The PDK used here is IHP SG13G2 with a modified .lib file: the timing, capacitance and power values were changed, while the .lef, .gds and wire RC files are unchanged. All results below are for the modified .lib, and differ from what the original PDK gives.

--- src/rtl/skinny_sbox_pkg.sv ---
// Shared constants and types for the masked SKINNY-128 S-box blocks.
// Mask-slice offsets select each gadget's 2-bit refresh mask.
package skinny_sbox_pkg;

  localparam int ISBOX_LAT = 8;

  localparam int MI_B2 = 0;
  localparam int MI_B3 = 2;
  localparam int MI_B7 = 4;
  localparam int MI_B5 = 6;
  localparam int MI_B1 = 8;
  localparam int MI_B0 = 10;
  localparam int MI_B6 = 12;
  localparam int MI_B4 = 14;

  typedef enum logic [1:0] {
    IDLE,
    BUSY,
    DONE
  } state_t;

endpackage

--- src/rtl/skinny_isbox8_cfn.sv ---
// Single 2-share NOR-XOR gadget: f = z ^ NOR(x, y), two register stages.
// Shares are packed {share1, share0}; m is the 2-bit refresh mask.
module skinny_isbox8_cfn (
  input  logic       clk,
  input  logic       rst,
  input  logic [1:0] x,
  input  logic [1:0] y,
  input  logic [1:0] z,
  input  logic [1:0] m,
  output logic [1:0] f
);

  logic g1;
  logic g0;
  logic t1;
  logic t0;

  // g carries the masked cross-free terms; t folds in the cross terms
  always_ff @(posedge clk) begin
    if (rst) begin
      g1 <= 1'b0;
      g0 <= 1'b0;
      t1 <= 1'b0;
      t0 <= 1'b0;
    end else begin
      g1 <= (~x[1] & ~y[1]) ^ m[1];
      g0 <= (x[0] & y[0]) ^ m[0];
      t1 <= (~x[1] & y[0]) ^ m[0] ^ g1 ^ z[0];
      t0 <= (~y[1] & x[0]) ^ m[1] ^ g0 ^ z[1];
    end
  end

  assign f = {t1, t0};

endmodule

--- src/rtl/skinny_isbox8_para1_hs.sv ---
// Masked inverse SKINNY-128 8-bit S-box with valid/ready wrapper.
// Define SKINNY_ISBOX8_SCRUB_EN to clear latched operands on release.
module skinny_isbox8_para1_hs
  import skinny_sbox_pkg::*;
(
  input  logic        clk,
  input  logic        rst,
  input  logic        in_valid,
  output logic        in_ready,
  input  logic [7:0]  si1,
  input  logic [7:0]  si0,
  input  logic [15:0] r,
  output logic        out_valid,
  input  logic        out_ready,
  output logic [7:0]  bo1,
  output logic [7:0]  bo0
);

  localparam logic [2:0] CNT_LAST = 3'(ISBOX_LAT - 1);

  state_t      state;
  state_t      state_n;
  logic [2:0]  cnt;
  logic [7:0]  s1_q;
  logic [7:0]  s0_q;
  logic [15:0] r_q;
  logic        accept;
  logic        drain;

  logic [1:0]  o [8];
  logic [1:0]  b [8];

  assign accept = (state == IDLE) && in_valid;
  assign drain  = (state == DONE) && out_ready;

  always_ff @(posedge clk) begin
    if (rst) begin
      state <= IDLE;
      cnt   <= '0;
      s1_q  <= '0;
      s0_q  <= '0;
      r_q   <= '0;
    end else begin
      state <= state_n;
      if (accept) begin
        s1_q <= si1;
        s0_q <= si0;
        r_q  <= r;
        cnt  <= '0;
      end else if (state == BUSY) begin
        cnt <= cnt + 3'd1;
      end
`ifdef SKINNY_ISBOX8_SCRUB_EN
      if (drain) begin
        s1_q <= '0;
        s0_q <= '0;
        r_q  <= '0;
      end
`endif
    end
  end

  always_comb begin
    state_n   = state;
    in_ready  = 1'b0;
    out_valid = 1'b0;
    unique case (state)
      IDLE: begin
        in_ready = 1'b1;
        if (in_valid) state_n = BUSY;
      end
      BUSY: begin
        if (cnt == CNT_LAST) state_n = DONE;
      end
      DONE: begin
        out_valid = 1'b1;
        if (drain) state_n = IDLE;
      end
      default: state_n = IDLE;
    endcase
  end

  for (genvar i = 0; i < 8; i++) begin : g_bits
    assign o[i]   = {s1_q[i], s0_q[i]};
    assign bo1[i] = b[i][1];
    assign bo0[i] = b[i][0];
  end

  // level 1
  skinny_isbox8_cfn u_b2 (
    .clk (clk), .rst (rst),
    .x   (o[3]), .y (o[1]), .z (o[0]),
    .m   (r_q[MI_B2 +: 2]),
    .f   (b[2])
  );

  skinny_isbox8_cfn u_b3 (
    .clk (clk), .rst (rst),
    .x   (o[7]), .y (o[6]), .z (o[4]),
    .m   (r_q[MI_B3 +: 2]),
    .f   (b[3])
  );

  skinny_isbox8_cfn u_b7 (
    .clk (clk), .rst (rst),
    .x   (o[2]), .y (o[7]), .z (o[1]),
    .m   (r_q[MI_B7 +: 2]),
    .f   (b[7])
  );

  skinny_isbox8_cfn u_b5 (
    .clk (clk), .rst (rst),
    .x   (o[6]), .y (o[5]), .z (o[7]),
    .m   (r_q[MI_B5 +: 2]),
    .f   (b[5])
  );

  // level 2
  skinny_isbox8_cfn u_b1 (
    .clk (clk), .rst (rst),
    .x   (o[5]), .y (b[3]), .z (o[3]),
    .m   (r_q[MI_B1 +: 2]),
    .f   (b[1])
  );

  skinny_isbox8_cfn u_b0 (
    .clk (clk), .rst (rst),
    .x   (b[3]), .y (b[2]), .z (o[5]),
    .m   (r_q[MI_B0 +: 2]),
    .f   (b[0])
  );

  // levels 3 and 4
  skinny_isbox8_cfn u_b6 (
    .clk (clk), .rst (rst),
    .x   (b[2]), .y (b[1]), .z (o[2]),
    .m   (r_q[MI_B6 +: 2]),
    .f   (b[6])
  );

  skinny_isbox8_cfn u_b4 (
    .clk (clk), .rst (rst),
    .x   (b[7]), .y (b[6]), .z (o[6]),
    .m   (r_q[MI_B4 +: 2]),
    .f   (b[4])
  );

endmodule

--- config.mk ---
export PLATFORM = ihp-sg13g2
export DESIGN_NAME = skinny_isbox8_para1_hs
export DESIGN_NICKNAME = d
export VERILOG_FILES = /design/src/rtl/skinny_sbox_pkg.sv /design/src/rtl/skinny_isbox8_cfn.sv /design/src/rtl/skinny_isbox8_para1_hs.sv
export SDC_FILE = /design/constraint.sdc
export NUM_CORES = 1
export LEC_CHECK = 0
export ABC_AREA = 1
export BUFFER_PORTS_ARGS = -buffer_cell sg13g2_buf_1
export CAP_MARGIN = 0
export CORE_MARGIN = 25
export CORE_UTILIZATION = 53
export DETAILED_ROUTE_END_ITERATION = 7
export LIB_FILES = /design/modified/sg13g2_stdcell_typ_1p20V_25C.lib
export PLACE_DENSITY = 0.76
export SKIP_LAST_GASP = 1
export SLEW_MARGIN = 0
export SYNTH_ARGS = -nofsm -noshare
export SYNTH_HDL_FRONTEND = slang
export SYNTH_HIERARCHICAL = 1
export SYNTH_SLANG_ARGS = --single-unit
--- constraint.sdc ---
create_clock -name clk -period 0.8 [get_ports clk]
set_input_delay 0.24 -clock clk [delete_from_list [all_inputs] [get_ports clk]]
set_output_delay 0.24 -clock clk [all_outputs]
set_load 0.05 [all_outputs]
--- ihp-sg13g2_excerpts/config.mk ---
# From ihp-sg13g2/config.mk (excerpt)
# The design's config.mk overrides what is set with ?=.
export DONT_USE_CELLS += \
sg13g2_lgcp_1 \
sg13g2_sighold \
sg13g2_slgcp_1 \
sg13g2_dfrbp_2
export IO_PLACER_V ?= Metal2
export IO_PLACER_H ?= Metal3
export MIN_ROUTING_LAYER    ?= Metal2
export MAX_ROUTING_LAYER    ?= Metal5
--- ihp-sg13g2_excerpts/tech.lef ---
# From ihp-sg13g2/lef/sg13g2_tech.lef (excerpt)
LAYER Metal2
  TYPE ROUTING ;
  DIRECTION VERTICAL ;
  PITCH 0.48 ;
  WIDTH 0.20 ;
END Metal2
LAYER Metal3
  TYPE ROUTING ;
  DIRECTION HORIZONTAL ;
  PITCH 0.42 ;
  WIDTH 0.20 ;
END Metal3
LAYER Metal4
  TYPE ROUTING ;
  DIRECTION VERTICAL ;
  PITCH 0.48 ;
  WIDTH 0.20 ;
END Metal4
LAYER Metal5
  TYPE ROUTING ;
  DIRECTION HORIZONTAL ;
  PITCH 0.42 ;
  WIDTH 0.20 ;
END Metal5
# From ihp-sg13g2/lef/sg13g2_stdcell.lef (excerpt)
SITE CoreSite
  CLASS CORE ;
  SIZE 0.48 BY 3.78 ;
END CoreSite
--- ihp-sg13g2_excerpts/setRC.tcl ---
# From ihp-sg13g2/setRC.tcl (excerpt)
# kohm/um and pF/um, for estimates until the routed wires are extracted.
set_layer_rc -layer Metal2 -resistance 2.53519E-03 -capacitance 1.69121E-04
set_layer_rc -layer Metal3 -resistance 1.54329E-03 -capacitance 1.82832E-04
set_layer_rc -layer Metal4 -resistance 6.31424E-04 -capacitance 1.66454E-04
set_layer_rc -layer Metal5 -resistance 6.84051E-04 -capacitance 8.57431E-05
set_wire_rc -signal -resistance 2.07259E-03 -capacitance 1.73072E-04
set_wire_rc -clock -resistance 2.48603E-03 -capacitance 1.44812E-04
--- ihp-sg13g2_excerpts/modified/cells.lib ---
/* Modified .lib (not the original IHP SG13G2 values) */
/* An excerpt, not the whole library; the values are the modified ones that the flow read. Cells:
   for some kinds of gate, the type with the most total area after synthesis of run 1. Some cells of
   the worst setup path after synthesis of run 1 are included. Delay tables are given for some arcs
   of that path, cut to the rows and columns near its slews and loads. The other tables are samples,
   cut to their first index points. Everything else is left out. */
/* /design/modified/sg13g2_stdcell_typ_1p20V_25C.lib (modified) */
library (sg13g2_stdcell_typ_1p20V_25C) {
  delay_model : table_lookup;
  capacitive_load_unit (1,pf);
  leakage_power_unit : "1pW";
  time_unit : "1ns";
  voltage_unit : "1V";
  input_threshold_pct_fall : 50;
  input_threshold_pct_rise : 50;
  nom_voltage : 1.2;
  output_threshold_pct_fall : 50;
  output_threshold_pct_rise : 50;
  slew_lower_threshold_pct_fall : 20;
  slew_lower_threshold_pct_rise : 20;
  slew_upper_threshold_pct_fall : 80;
  slew_upper_threshold_pct_rise : 80;
  power_lut_template (POWER_7x7ds1) {
    variable_1 : input_transition_time;
    variable_2 : total_output_net_capacitance;
  }
  lu_table_template (TIMING_DELAY_7x7ds1) {
    variable_1 : input_net_transition;
    variable_2 : total_output_net_capacitance;
  }
  power_lut_template (passive_POWER_7x1ds1) {
    variable_1 : input_transition_time;
  }
  cell (sg13g2_a21oi_1) {
    area : 9.072;
    cell_leakage_power : 62.9624;
    pin (Y) {
      direction : "output";
      function : "!((A1*A2)+B1)";
      timing () {
        related_pin : "A1";
        timing_sense : negative_unate;
        timing_type : combinational;
        cell_rise (TIMING_DELAY_7x7ds1) {
          index_1 ("0.0186, 0.0966, 0.174");
          index_2 ("0.001, 0.0234");
          values ( \
            "0.032368, 0.123305", \
            "0.050127, 0.145702", \
            "0.0598483, 0.164532" \
          );
        }
      }
    }
    pin (A1) {
      direction : "input";
      capacitance : 0.00316462;
    }
    pin (A2) {
      direction : "input";
      capacitance : 0.00320196;
    }
    pin (B1) {
      direction : "input";
      capacitance : 0.0030222;
    }
  }
  cell (sg13g2_and2_1) {
    area : 9.072;
    cell_leakage_power : 77.0616;
    pin (X) {
      direction : "output";
      function : "(A*B)";
      internal_power () {
        related_pin : "B";
        rise_power (POWER_7x7ds1) {
          index_1 ("0.0186, 0.0966, 0.174");
          index_2 ("0.001, 0.0234, 0.039");
          values ( \
            "0.00603917, 0.00635022, 0.00635203", \
            "0.00584864, 0.00612708, 0.00620153", \
            "0.00581393, 0.00604604, 0.0060729" \
          );
        }
      }
    }
    pin (A) {
      direction : "input";
      capacitance : 0.00292394;
    }
    pin (B) {
      direction : "input";
      capacitance : 0.00291654;
    }
  }
  cell (sg13g2_and2_2) {
    area : 10.8864;
    pin (X) {
      direction : "output";
      function : "(A*B)";
      timing () {
        related_pin : "A";
        timing_sense : positive_unate;
        timing_type : combinational;
        cell_rise (TIMING_DELAY_7x7ds1) {
          index_1 ("0.0966, 0.174, 0.3294");
          index_2 ("0.001, 0.0468, 0.078");
          values ( \
            "0.0639587, 0.106439, 0.130204", \
            "0.0780122, 0.121521, 0.145345", \
            "0.0985225, 0.144104, 0.167679" \
          );
        }
      }
    }
    pin (A) {
      direction : "input";
      capacitance : 0.00291944;
    }
    pin (B) {
      direction : "input";
      capacitance : 0.0029362;
    }
  }
  cell (sg13g2_buf_16) {
    area : 45.36;
    cell_leakage_power : 789.672;
    pin (X) {
      direction : "output";
      function : "A";
      timing () {
        related_pin : "A";
        timing_sense : positive_unate;
        timing_type : combinational;
        cell_rise (TIMING_DELAY_7x7ds1) {
          index_1 ("0.0186, 0.0966");
          index_2 ("0.001, 0.3744");
          values ( \
            "0.0425369, 0.0987559", \
            "0.0711436, 0.12827" \
          );
        }
      }
    }
    pin (A) {
      direction : "input";
      capacitance : 0.0208009;
    }
  }
  cell (sg13g2_dfrbpq_1) {
    area : 48.9888;
    cell_leakage_power : 347.151;
    pin (Q) {
      direction : "output";
      function : "IQ";
      timing () {
        related_pin : "CLK";
        timing_sense : non_unate;
        timing_type : rising_edge;
        cell_fall (TIMING_DELAY_7x7ds1) {
          index_1 ("0.0186, 0.0966, 0.174");
          index_2 ("0.001, 0.0234");
          values ( \
            "0.118799, 0.161021", \
            "0.147758, 0.190077", \
            "0.167226, 0.209522" \
          );
        }
      }
    }
    pin (CLK) {
      direction : "input";
      capacitance : 0.00285277;
      internal_power () {
        rise_power (passive_POWER_7x1ds1) {
          index_1 ("0.0186, 0.0966, 0.174");
          values ( \
            "0.00706995, 0.00682272, 0.00683962" \
          );
        }
      }
    }
    pin (D) {
      direction : "input";
      capacitance : 0.00146221;
    }
    pin (RESET_B) {
      direction : "input";
      capacitance : 0.00523926;
    }
    ff (IQ,IQN) {
      clear : "RESET_B'";
      clocked_on : "CLK";
      next_state : "D";
    }
  }
  cell (sg13g2_inv_16) {
    area : 34.4736;
    pin (Y) {
      direction : "output";
      function : "!(A)";
      timing () {
        related_pin : "A";
        timing_sense : negative_unate;
        timing_type : combinational;
        cell_fall (TIMING_DELAY_7x7ds1) {
          index_1 ("0.0186, 0.0966");
          index_2 ("0.001, 0.3744");
          values ( \
            "0.0177777, 0.0712872", \
            "0.0325574, 0.113902" \
          );
        }
      }
    }
    pin (A) {
      direction : "input";
      capacitance : 0.0492009;
    }
  }
  cell (sg13g2_inv_4) {
    area : 10.8864;
    cell_leakage_power : 168.766;
    pin (Y) {
      direction : "output";
      function : "!(A)";
    }
    pin (A) {
      direction : "input";
      capacitance : 0.0126798;
    }
  }
  cell (sg13g2_nand2_1) {
    area : 7.2576;
    cell_leakage_power : 85.3079;
    pin (Y) {
      direction : "output";
      function : "!(A*B)";
      timing () {
        related_pin : "A";
        timing_sense : negative_unate;
        timing_type : combinational;
        cell_rise (TIMING_DELAY_7x7ds1) {
          index_1 ("0.0186, 0.0966");
          index_2 ("0.001, 0.0234, 0.039");
          values ( \
            "0.022718, 0.0868603, 0.130096", \
            "0.0437056, 0.129513, 0.174291" \
          );
        }
      }
    }
    pin (A) {
      direction : "input";
      capacitance : 0.0026262;
    }
    pin (B) {
      direction : "input";
      capacitance : 0.00271009;
    }
  }
  cell (sg13g2_nor2_2) {
    area : 10.8864;
    pin (Y) {
      direction : "output";
      function : "!(A+B)";
      timing () {
        related_pin : "B";
        timing_sense : negative_unate;
        timing_type : combinational;
        cell_rise (TIMING_DELAY_7x7ds1) {
          index_1 ("0.0186, 0.0966, 0.174");
          index_2 ("0.001, 0.0234, 0.039, 0.0648");
          values ( \
            "0.0183259, 0.0585971, 0.0855352, 0.129659", \
            "0.0304351, 0.0786128, 0.106156, 0.150589", \
            "0.0366661, 0.0953517, 0.125331, 0.170987" \
          );
        }
      }
    }
    pin (A) {
      direction : "input";
      capacitance : 0.00638365;
    }
    pin (B) {
      direction : "input";
      capacitance : 0.00616475;
    }
  }
  cell (sg13g2_nor3_2) {
    area : 16.3296;
    cell_leakage_power : 131.854;
    pin (Y) {
      direction : "output";
      function : "!(A+B+C)";
      timing () {
        related_pin : "C";
        timing_sense : negative_unate;
        timing_type : combinational;
        cell_fall (TIMING_DELAY_7x7ds1) {
          index_1 ("0.0186, 0.0966");
          index_2 ("0.001, 0.0468");
          values ( \
            "0.0129303, 0.0442729", \
            "0.0256004, 0.071662" \
          );
        }
      }
      internal_power () {
        related_pin : "C";
        rise_power (POWER_7x7ds1) {
          index_1 ("0.0186, 0.0966");
          index_2 ("0.001, 0.0468");
          values ( \
            "0.00331896, 0.00376346", \
            "0.00321751, 0.003506" \
          );
        }
      }
    }
    pin (A) {
      direction : "input";
      capacitance : 0.00633566;
    }
    pin (B) {
      direction : "input";
      capacitance : 0.00632698;
    }
    pin (C) {
      direction : "input";
      capacitance : 0.00612904;
    }
  }
  cell (sg13g2_tiehi) {
    area : 7.2576;
    cell_leakage_power : 29.033;
    pin (L_HI) {
      direction : "output";
      function : "1";
    }
  }
}
(results with the modified .lib)
== The excerpt's cells in the synthesized netlist of run 1 ==
{| class="wikitable"
|+ Cells by type
! cell type !! count !! total area (um^2)
|-
| dfrbpq_1 || 69 || 3,380.2
|-
| nor3_2 || 62 || 1,012.4
|-
| nor2_2 || 62 || 675.0
|-
| and2_1 || 25 || 226.8
|-
| buf_16 || 4 || 181.4
|-
| inv_4 || 16 || 174.2
|-
| a21oi_1 || 9 || 81.6
|-
| tiehi || 9 || 65.3
|-
| inv_16 || 1 || 34.5
|-
| nand2_1 || 2 || 14.5
|-
| and2_2 || 1 || 10.9
|-
| types not in the excerpt (10) || 198 || 1,745.5
|-
| all cells || 458 || 7,602.3
|}

== Cell delays on the worst setup path before layout of run 1 ==
No wires, ideal clock.

* Path kind: register to register
* Clock arrival at the launching flip-flop: 0.0000 ns

{| class="wikitable"
|+ Arcs
! cell type !! arc !! edges !! input transition (ns) !! output load (pF) !! cell delay (ns) !! arrival at the output (ns)
|-
| dfrbpq_1 || CLK -> Q || rise -> fall || 0.0000 || 0.0152 || 0.1386 || 0.1386
|-
| nor2_2 || B -> Y || fall -> rise || 0.0425 || 0.0529 || 0.1157 || 0.2544
|-
| and2_2 || A -> X || rise -> rise || 0.1373 || 0.0212 || 0.0903 || 0.3446
|-
| buf_16 || A -> X || rise -> rise || 0.0343 || 0.0918 || 0.0620 || 0.4066
|-
| inv_16 || A -> Y || rise -> fall || 0.0282 || 0.0708 || 0.0302 || 0.4369
|-
| buf_16 || A -> X || fall -> fall || 0.0212 || 0.0603 || 0.0569 || 0.4938
|-
| nor2_2 || B -> Y || fall -> rise || 0.0207 || 0.0063 || 0.0283 || 0.5221
|-
| nor3_2 || C -> Y || rise -> fall || 0.0261 || 0.0015 || 0.0145 || 0.5366
|}

* Arrival time: 0.5366 ns
* Data required time: 0.7067 ns
* Setup slack: 0.1701 ns

(results with the modified .lib)
==> flow_metrics.py, run 1 <==
metrics = {
    "place": {
        "dp_slack_ns": 0.0622,
        "numPortBuffers": 53,
        "dp_hpwl_um": 10200,
        "place_area_mm2": 0.00833,
        "globalplace.congestion": 0.492,
        "dp.cells": 579,
    },
    "worst_setup_path": {
        "path_buf_inv": 2,
        "cpPeakStageDelay_ns": 0.15,
        "cpLargestDelayFamily": "flip-flops",
        "required_ns": 0.56,
        "regToRegStartpoint": "state[0]$_SDFFE_PP0P_",
        "startpoint": "state[1]$_SDFFE_PP0P_",
        "critPathMaxFanout": 3,
        "endpoint_kind": "output port",
        "criticalPathCategory": "reg2out",
        "path_cells": "inv_2 > nor2_2 > buf_8",
        "cp-start-kind": "flop",
        "reg2reg_slack_ns": 0.13,
        "worstPathArrival_ns": 0.57,
        "cp_slowest_cell": "dfrbpq_2",
    },
    "grt": {
        "overflow": 0,
        "grt_pass1_wl_um": 20300,
        "grtUsageTotal_pct": 6.33,
        "grt_pass1_vias": 3129,
        "antenna_found_initial": 0,
        "grt_max_degree": 17,
    },
    "power_and_ir_drop": {
        "ir_drop_mv": 15.7,
        "leakage_nw": 201,
        "power_density_mw_per_mm2": 785,
    },
    "route": {
        "via_count": 3129,
        "drt-initial-drc-count": 142,
        "wl_um": 12700,
        "routedWlPerCell_um": 21.0,
        "drtAntennaViolNets": 0,
        "drc": 0,
        "firstDrtPassIters": 4,
        "post_drt_via_cell_ratio": 5.15,
    },
    "clock_network": {
        "clk_pin_slew_ns": 0.02,
        "cts_max_level": 4,
        "post-cts-setup-buffers": 0,
        "numCtsBuffers": 17,
        "clockRootBuffer": "buf_4",
        "clock_path_buffers": 2,
        "clkSinkCount": 69,
        "cts_tree": "built",
        "clk_latency_ns": 0.27,
    },
    "timing": {
        "drv_fanout": 1,
        "finalCriticalPeriod_ns": 0.806,
        "setup-tns-final_ns": -0.00647,
        "worst_pin_slew_ns": 0.203,
        "max-slew-margin-rel_pct": 91.9,
        "holdWs_ns": 0.0941,
        "rsz0062_at_grt": "true",
        "clock.fmax_mhz": 1240,
        "finalClockSkew_ns": 0.00395,
        "finalCritPeriodShare_pct": 101,
        "final_hold_viol_count": 0,
        "fin_ws_ns": -0.00647,
        "setup_violations": 1,
        "final_max_slew_viol_count": 0,
    },
    "run_status": {
        "outcome": "finished, violations left",
        "violations": "max-fanout violations, negative setup slack",
    },
    "floorplan": {
        "rows": 31,
        "die-area_mm2": 0.0288,
        "taps": 0,
        "placeableCoreArea_mm2": 0.0139,
        "dieHeight_um": 170,
        "die_w_um": 170,
        "start_util_pct": 54.5,
        "io_pins": 54,
    },
    "logic_synthesis": {
        "synth-warning-count": 11,
        "synth_area_per_cell_um2": 16.6,
        "postSynthCellCount": 458,
        "synth_seq_cells": 69,
        "synth_cell_types": 21,
        "synth_area_mm2": 0.00760,
        "yosysSeqAreaShare_pct": 44.5,
    },
    "layout": {
        "drive_gt1_share_pct": 37.9,
        "num_antenna_cells": 0,
        "final_nets": 634,
        "stdcell_count": 607,
        "area_growth_pct": 18.8,
        "finalInstanceArea_mm2": 0.00903,
        "fill_cells": 707,
    },
    "hold_path": {
        "min-delay-path-class": "in2reg",
        "hp-start": "r[10]",
    },
    "flow_run": {
        "drv_cap": 0,
    },
}
[synthesized netlist by cell type]
| cell type | instances | area, µm² |
|---|---|---|
| nor2_1 | 89 | 646 |
| dfrbpq_1 | 69 | 3380 |
| nor2_2 | 62 | 675 |
| nor3_2 | 62 | 1010 |
| nor3_1 | 37 | 336 |
| and2_1 | 25 | 227 |
| buf_1 | 18 | 131 |
| nor2b_1 | 18 | 163 |
| inv_4 | 16 | 174 |
| nor2b_2 | 16 | 203 |
| and3_1 | 10 | 127 |
| a21oi_1 | 9 | 81.6 |
| tiehi | 9 | 65.3 |
| buf_16 | 4 | 181 |
| buf_8 | 4 | 94.3 |
| inv_1 | 4 | 21.8 |
| nand2_1 | 2 | 14.5 |
| a21oi_2 | 1 | 14.5 |
| and2_2 | 1 | 10.9 |
| buf_2 | 1 | 9.07 |
| inv_16 | 1 | 34.5 |
[timing repair]
action                                 4_1_cts  5_1_grt
setup endpoints to repair                   15       14
hold buffers                                 0        0
endpoints found under the hold margin        0        0
pin swaps                                    0        1
resized for setup                           31       20
[metrics by stage]
step           util (%)  total power, W
2_1_floorplan         -         0.00448
3_3_place_gp       59.7         0.00470
3_5_place_dp       59.7         0.00476
4_1_cts            64.0         0.00708
5_1_grt            64.7         0.00750
6_report           64.7         0.00708
[flip-flops by register name, indices dropped and copies added (netlist names), 2 cells and up]
register / count
r_q: 16
s0_q: 8
s1_q: 8
cnt: 3
state: 2
[logic make-up (layout without fill, tap and decap cells)]
| family | after synthesis | after routing | synth area share, % |
|---|---|---|---|
| AO/OA/AOI/OAI | 10 | 10 | 1.26 |
| buffers and inverters | 48 | 137 | 8.50 |
| flip-flops | 69 | 69 | 44.5 |
| other | 9 | 69 | 0.859 |
| AND/OR/NAND/NOR | 322 | 322 | 44.9 |
[where the power goes]
part	internal, W	switching, W
combinational	0.000409	0.000933
clock	0.00121	0.00102
sequential	0.00327	0.000243
total	0.00489	0.00219
[tightest hold or removal path, cell delays in order]
cell and delay (ns):
buf_1 0.05, nor2_2 0.04, nor3_2 0.02
[path summary, 6_finish.rpt]
path	end	cells after the start
max	out_valid	3
max reg2reg	s1_q[5]$_SDFFE_PP0P_	5
min reg2reg	cnt[2]$_SDFFE_PP0P_	2
min	r_q[10]$_SDFFE_PP0P_	3
[placed cells by master, fill, tap and decap left out]
cell	instances
buf_8	28
and2_2	1
dfrbpq_1	59
nor2_1	88
nor2b_2	16
buf_4	5
inv_16	1
inv_2	1
and3_1	10
a21oi_1	9
buf_1	57
nor3_2	62
nand2_1	2
tiehi	69
inv_4	16
nor3_1	37
nor2b_1	18
buf_2	26
inv_1	3
a21oi_2	1
dfrbpq_2	10
and2_1	25
nor2_2	63
[routing by layer]
metal   routed length [µm]  track usage, %  vias up  share of wire, %
Metal3                5200            9.45       48                41
Metal2                7310            16.7     1335                57
Metal5                   0               0        -                 0
Metal4                 208               0        0               1.6
Metal1                   -               -     1746                 -
[final cells by class]
cell class	count	area, µm²	area share, %
Clock buffer	28	492	5.45
Sequential cell	69	3400	37.6
Inverter	21	232	2.57
Timing Repair Buffer	88	891	9.87
Tie cell	69	501	5.55
Multi-Input combinational cell	332	3510	38.9
Note: power is estimated with default switching activity, not from simulation.
==> inputs of run 2 (changes only) <==
MAX_ROUTING_LAYER = Metal4   (was default)
(results with the modified .lib)
==> run 2 against run 1 <==
The flow still finishes with violations (max-fanout violations, negative setup slack). Clock skew down 0.00055 ns. Via count down 0.54%. Worst setup slack worse by 0.0014 ns. Non-clock buffer count unchanged. Clock power about the same. Critical path depth unchanged. Final cell count unchanged. Power about the same. Largest power group unchanged.
==> flow_metrics.py, run 2 (synthesized netlist as in run 1, its figures left out) <==
metrics = {
    "floorplan": {
        "die_w_um": 170,
        "start_util_pct": 54.5,
        "io_pins": 54,
        "placeableCoreArea_mm2": 0.0139,
        "rows": 31,
        "taps": 0,
        "die-area_mm2": 0.0288,
        "dieHeight_um": 170,
    },
    "flow_run": {
        "drv_cap": 0,
    },
    "route": {
        "wl_metal2_um": 7140,
        "wl_metal4_um": 348,
        "post_drt_via_cell_ratio": 5.13,
        "drc": 0,
        "drt-initial-drc-count": 176,
        "routedWlPerCell_um": 20.9,
        "via_count": 3112,
        "firstDrtPassIters": 4,
        "drtAntennaViolNets": 0,
        "wl_um": 12700,
        "wl_metal3_um": 5220,
    },
    "grt": {
        "grt_pass1_wl_um": 20500,
        "antenna_found_initial": 0,
        "grtUsageTotal_pct": 8.79,
        "grt_max_degree": 17,
        "overflow": 0,
        "grt_pass1_vias": 3153,
    },
    "layout": {
        "final_util_pct": 64.7,
        "fill_cells": 707,
        "reg_top3": "r_q x16, s0_q x8, s1_q x8",
        "area_growth_pct": 18.8,
        "regMostFlops": "r_q",
        "final_nets": 634,
        "finalInstanceArea_mm2": 0.00903,
        "drive_gt1_share_pct": 37.9,
        "num_antenna_cells": 0,
        "final_cell_mix": "88 x nor2_1, 69 x tiehi, 63 x nor2_2",
        "largest_reg_flops": 16,
        "final_common_cell": "nor2_1",
    },
    "timing": {
        "clock.fmax_mhz": 1240,
        "setup_violations": 1,
        "finalClockSkew_ns": 0.00340,
        "fin_ws_ns": -0.00788,
        "final_max_slew_viol_count": 0,
        "final_hold_viol_count": 0,
        "drv_fanout": 1,
        "worst_pin_slew_ns": 0.204,
        "max-slew-margin-rel_pct": 91.9,
        "rsz0062_at_grt": "true",
        "finalCriticalPeriod_ns": 0.808,
        "finalCritPeriodShare_pct": 101,
    },
    "worst_setup_path": {
        "cpLargestDelayFamily": "flip-flops",
        "critPathMaxFanout": 3,
        "cp-start-kind": "flop",
        "worstPathArrival_ns": 0.57,
        "path_cells": "inv_2 > nor2_2 > buf_8",
        "cpPeakStageDelay_ns": 0.15,
        "criticalPathCategory": "reg2out",
        "reg2reg_slack_ns": 0.14,
        "cp_slowest_cell": "dfrbpq_2",
        "required_ns": 0.56,
        "path_buf_inv": 2,
        "endpoint_kind": "output port",
    },
    "clock_network": {
        "cts_tree": "built",
        "clockRootBuffer": "buf_4",
        "clk_pin_slew_ns": 0.02,
        "cts_hold_buffers": 0,
        "clock_path_buffers": 2,
        "clk_latency_ns": 0.27,
        "cts_max_level": 4,
        "clkSinkCount": 69,
        "numCtsBuffers": 17,
        "post-cts-setup-buffers": 0,
    },
    "place": {
        "dp_hpwl_um": 10200,
        "place_area_mm2": 0.00833,
        "globalplace.congestion": 0.606,
        "numPortBuffers": 53,
    },
    "run_status": {
        "outcome": "finished, violations left",
        "violations": "max-fanout violations, negative setup slack",
    },
    "power_and_ir_drop": {
        "ir_drop_mv": 15.8,
        "leakage_nw": 201,
        "finalPower_w": 0.00709,
        "power_density_mw_per_mm2": 785,
    },
    "hold_path": {
        "min-delay-path-class": "in2reg",
    },
}
## run 2: cell counts in the layout (fill, tap and decap cells not counted)
No cell type changed its count.
## run 2: path summary, 6_finish.rpt
path                                            start              endpoint  depth (start not counted)
worst max-delay path            state[1]$_SDFFE_PP0P_             out_valid                          3
worst min-delay path                            r[10]  r_q[10]$_SDFFE_PP0P_                          3
worst max register to register  state[0]$_SDFFE_PP0P_  r_q[15]$_SDFFE_PP0P_                          5
worst min register to register    cnt[2]$_SDFFE_PP0P_   cnt[2]$_SDFFE_PP0P_                          2
## run 2: worst register-to-register path: stages (launching register included)
cell      delay (ns)
dfrbpq_2        0.15
nor2_2          0.05
and2_2          0.12
buf_1           0.15
nor2_1          0.05
nor3_2          0.05
## run 2: area by class of cell
| class | instances | area [µm²] | area share [%] |
|---|---|---|---|
| inverters | 21 | 232 | 2.57 |
| multi-input cells | 332 | 3510 | 38.9 |
| flip-flops and latches | 69 | 3400 | 37.6 |
| repair buffers | 88 | 891 | 9.87 |
| tie cells | 69 | 501 | 5.55 |
| clock buffers | 28 | 492 | 5.45 |
## run 2: what timing repair did
item                       4_1_cts  5_1_grt
pin swaps                        0        1
resized for setup               31       20
setup endpoints to repair       15       14
## run 2: metal layers
layer | vias up | GRT usage [%] | share of wire [%]
Metal5 | - | - | 0
Metal4 | 0 | 0 | 2.7
Metal3 | 49 | 9.37 | 41
Metal2 | 1314 | 16.8 | 56
Metal1 | 1749 | - | -
## run 2: power breakdown
group | total (W) | switching (W) | internal (W)
combinational | 0.00134 | 0.000930 | 0.000409
sequential | 0.00351 | 0.000241 | 0.00327
clock | 0.00224 | 0.00103 | 0.00121
## run 2: metrics by stage
stage | setup TNS, ns | instances | hold WS (ns) | setup WS, ns
4_1_cts | -0.0553 | 607 | 0.0793 | -0.0384
5_1_grt | -0.0748 | 607 | 0.0597 | -0.0520
2_1_floorplan | 0 | 518 | 0.199 | 0.170
6_report | -0.00788 | 607 | 0.0936 | -0.00788
3_5_place_dp | 0 | 579 | 0.210 | 0.0622
3_3_place_gp | 0 | 579 | 0.209 | 0.0759
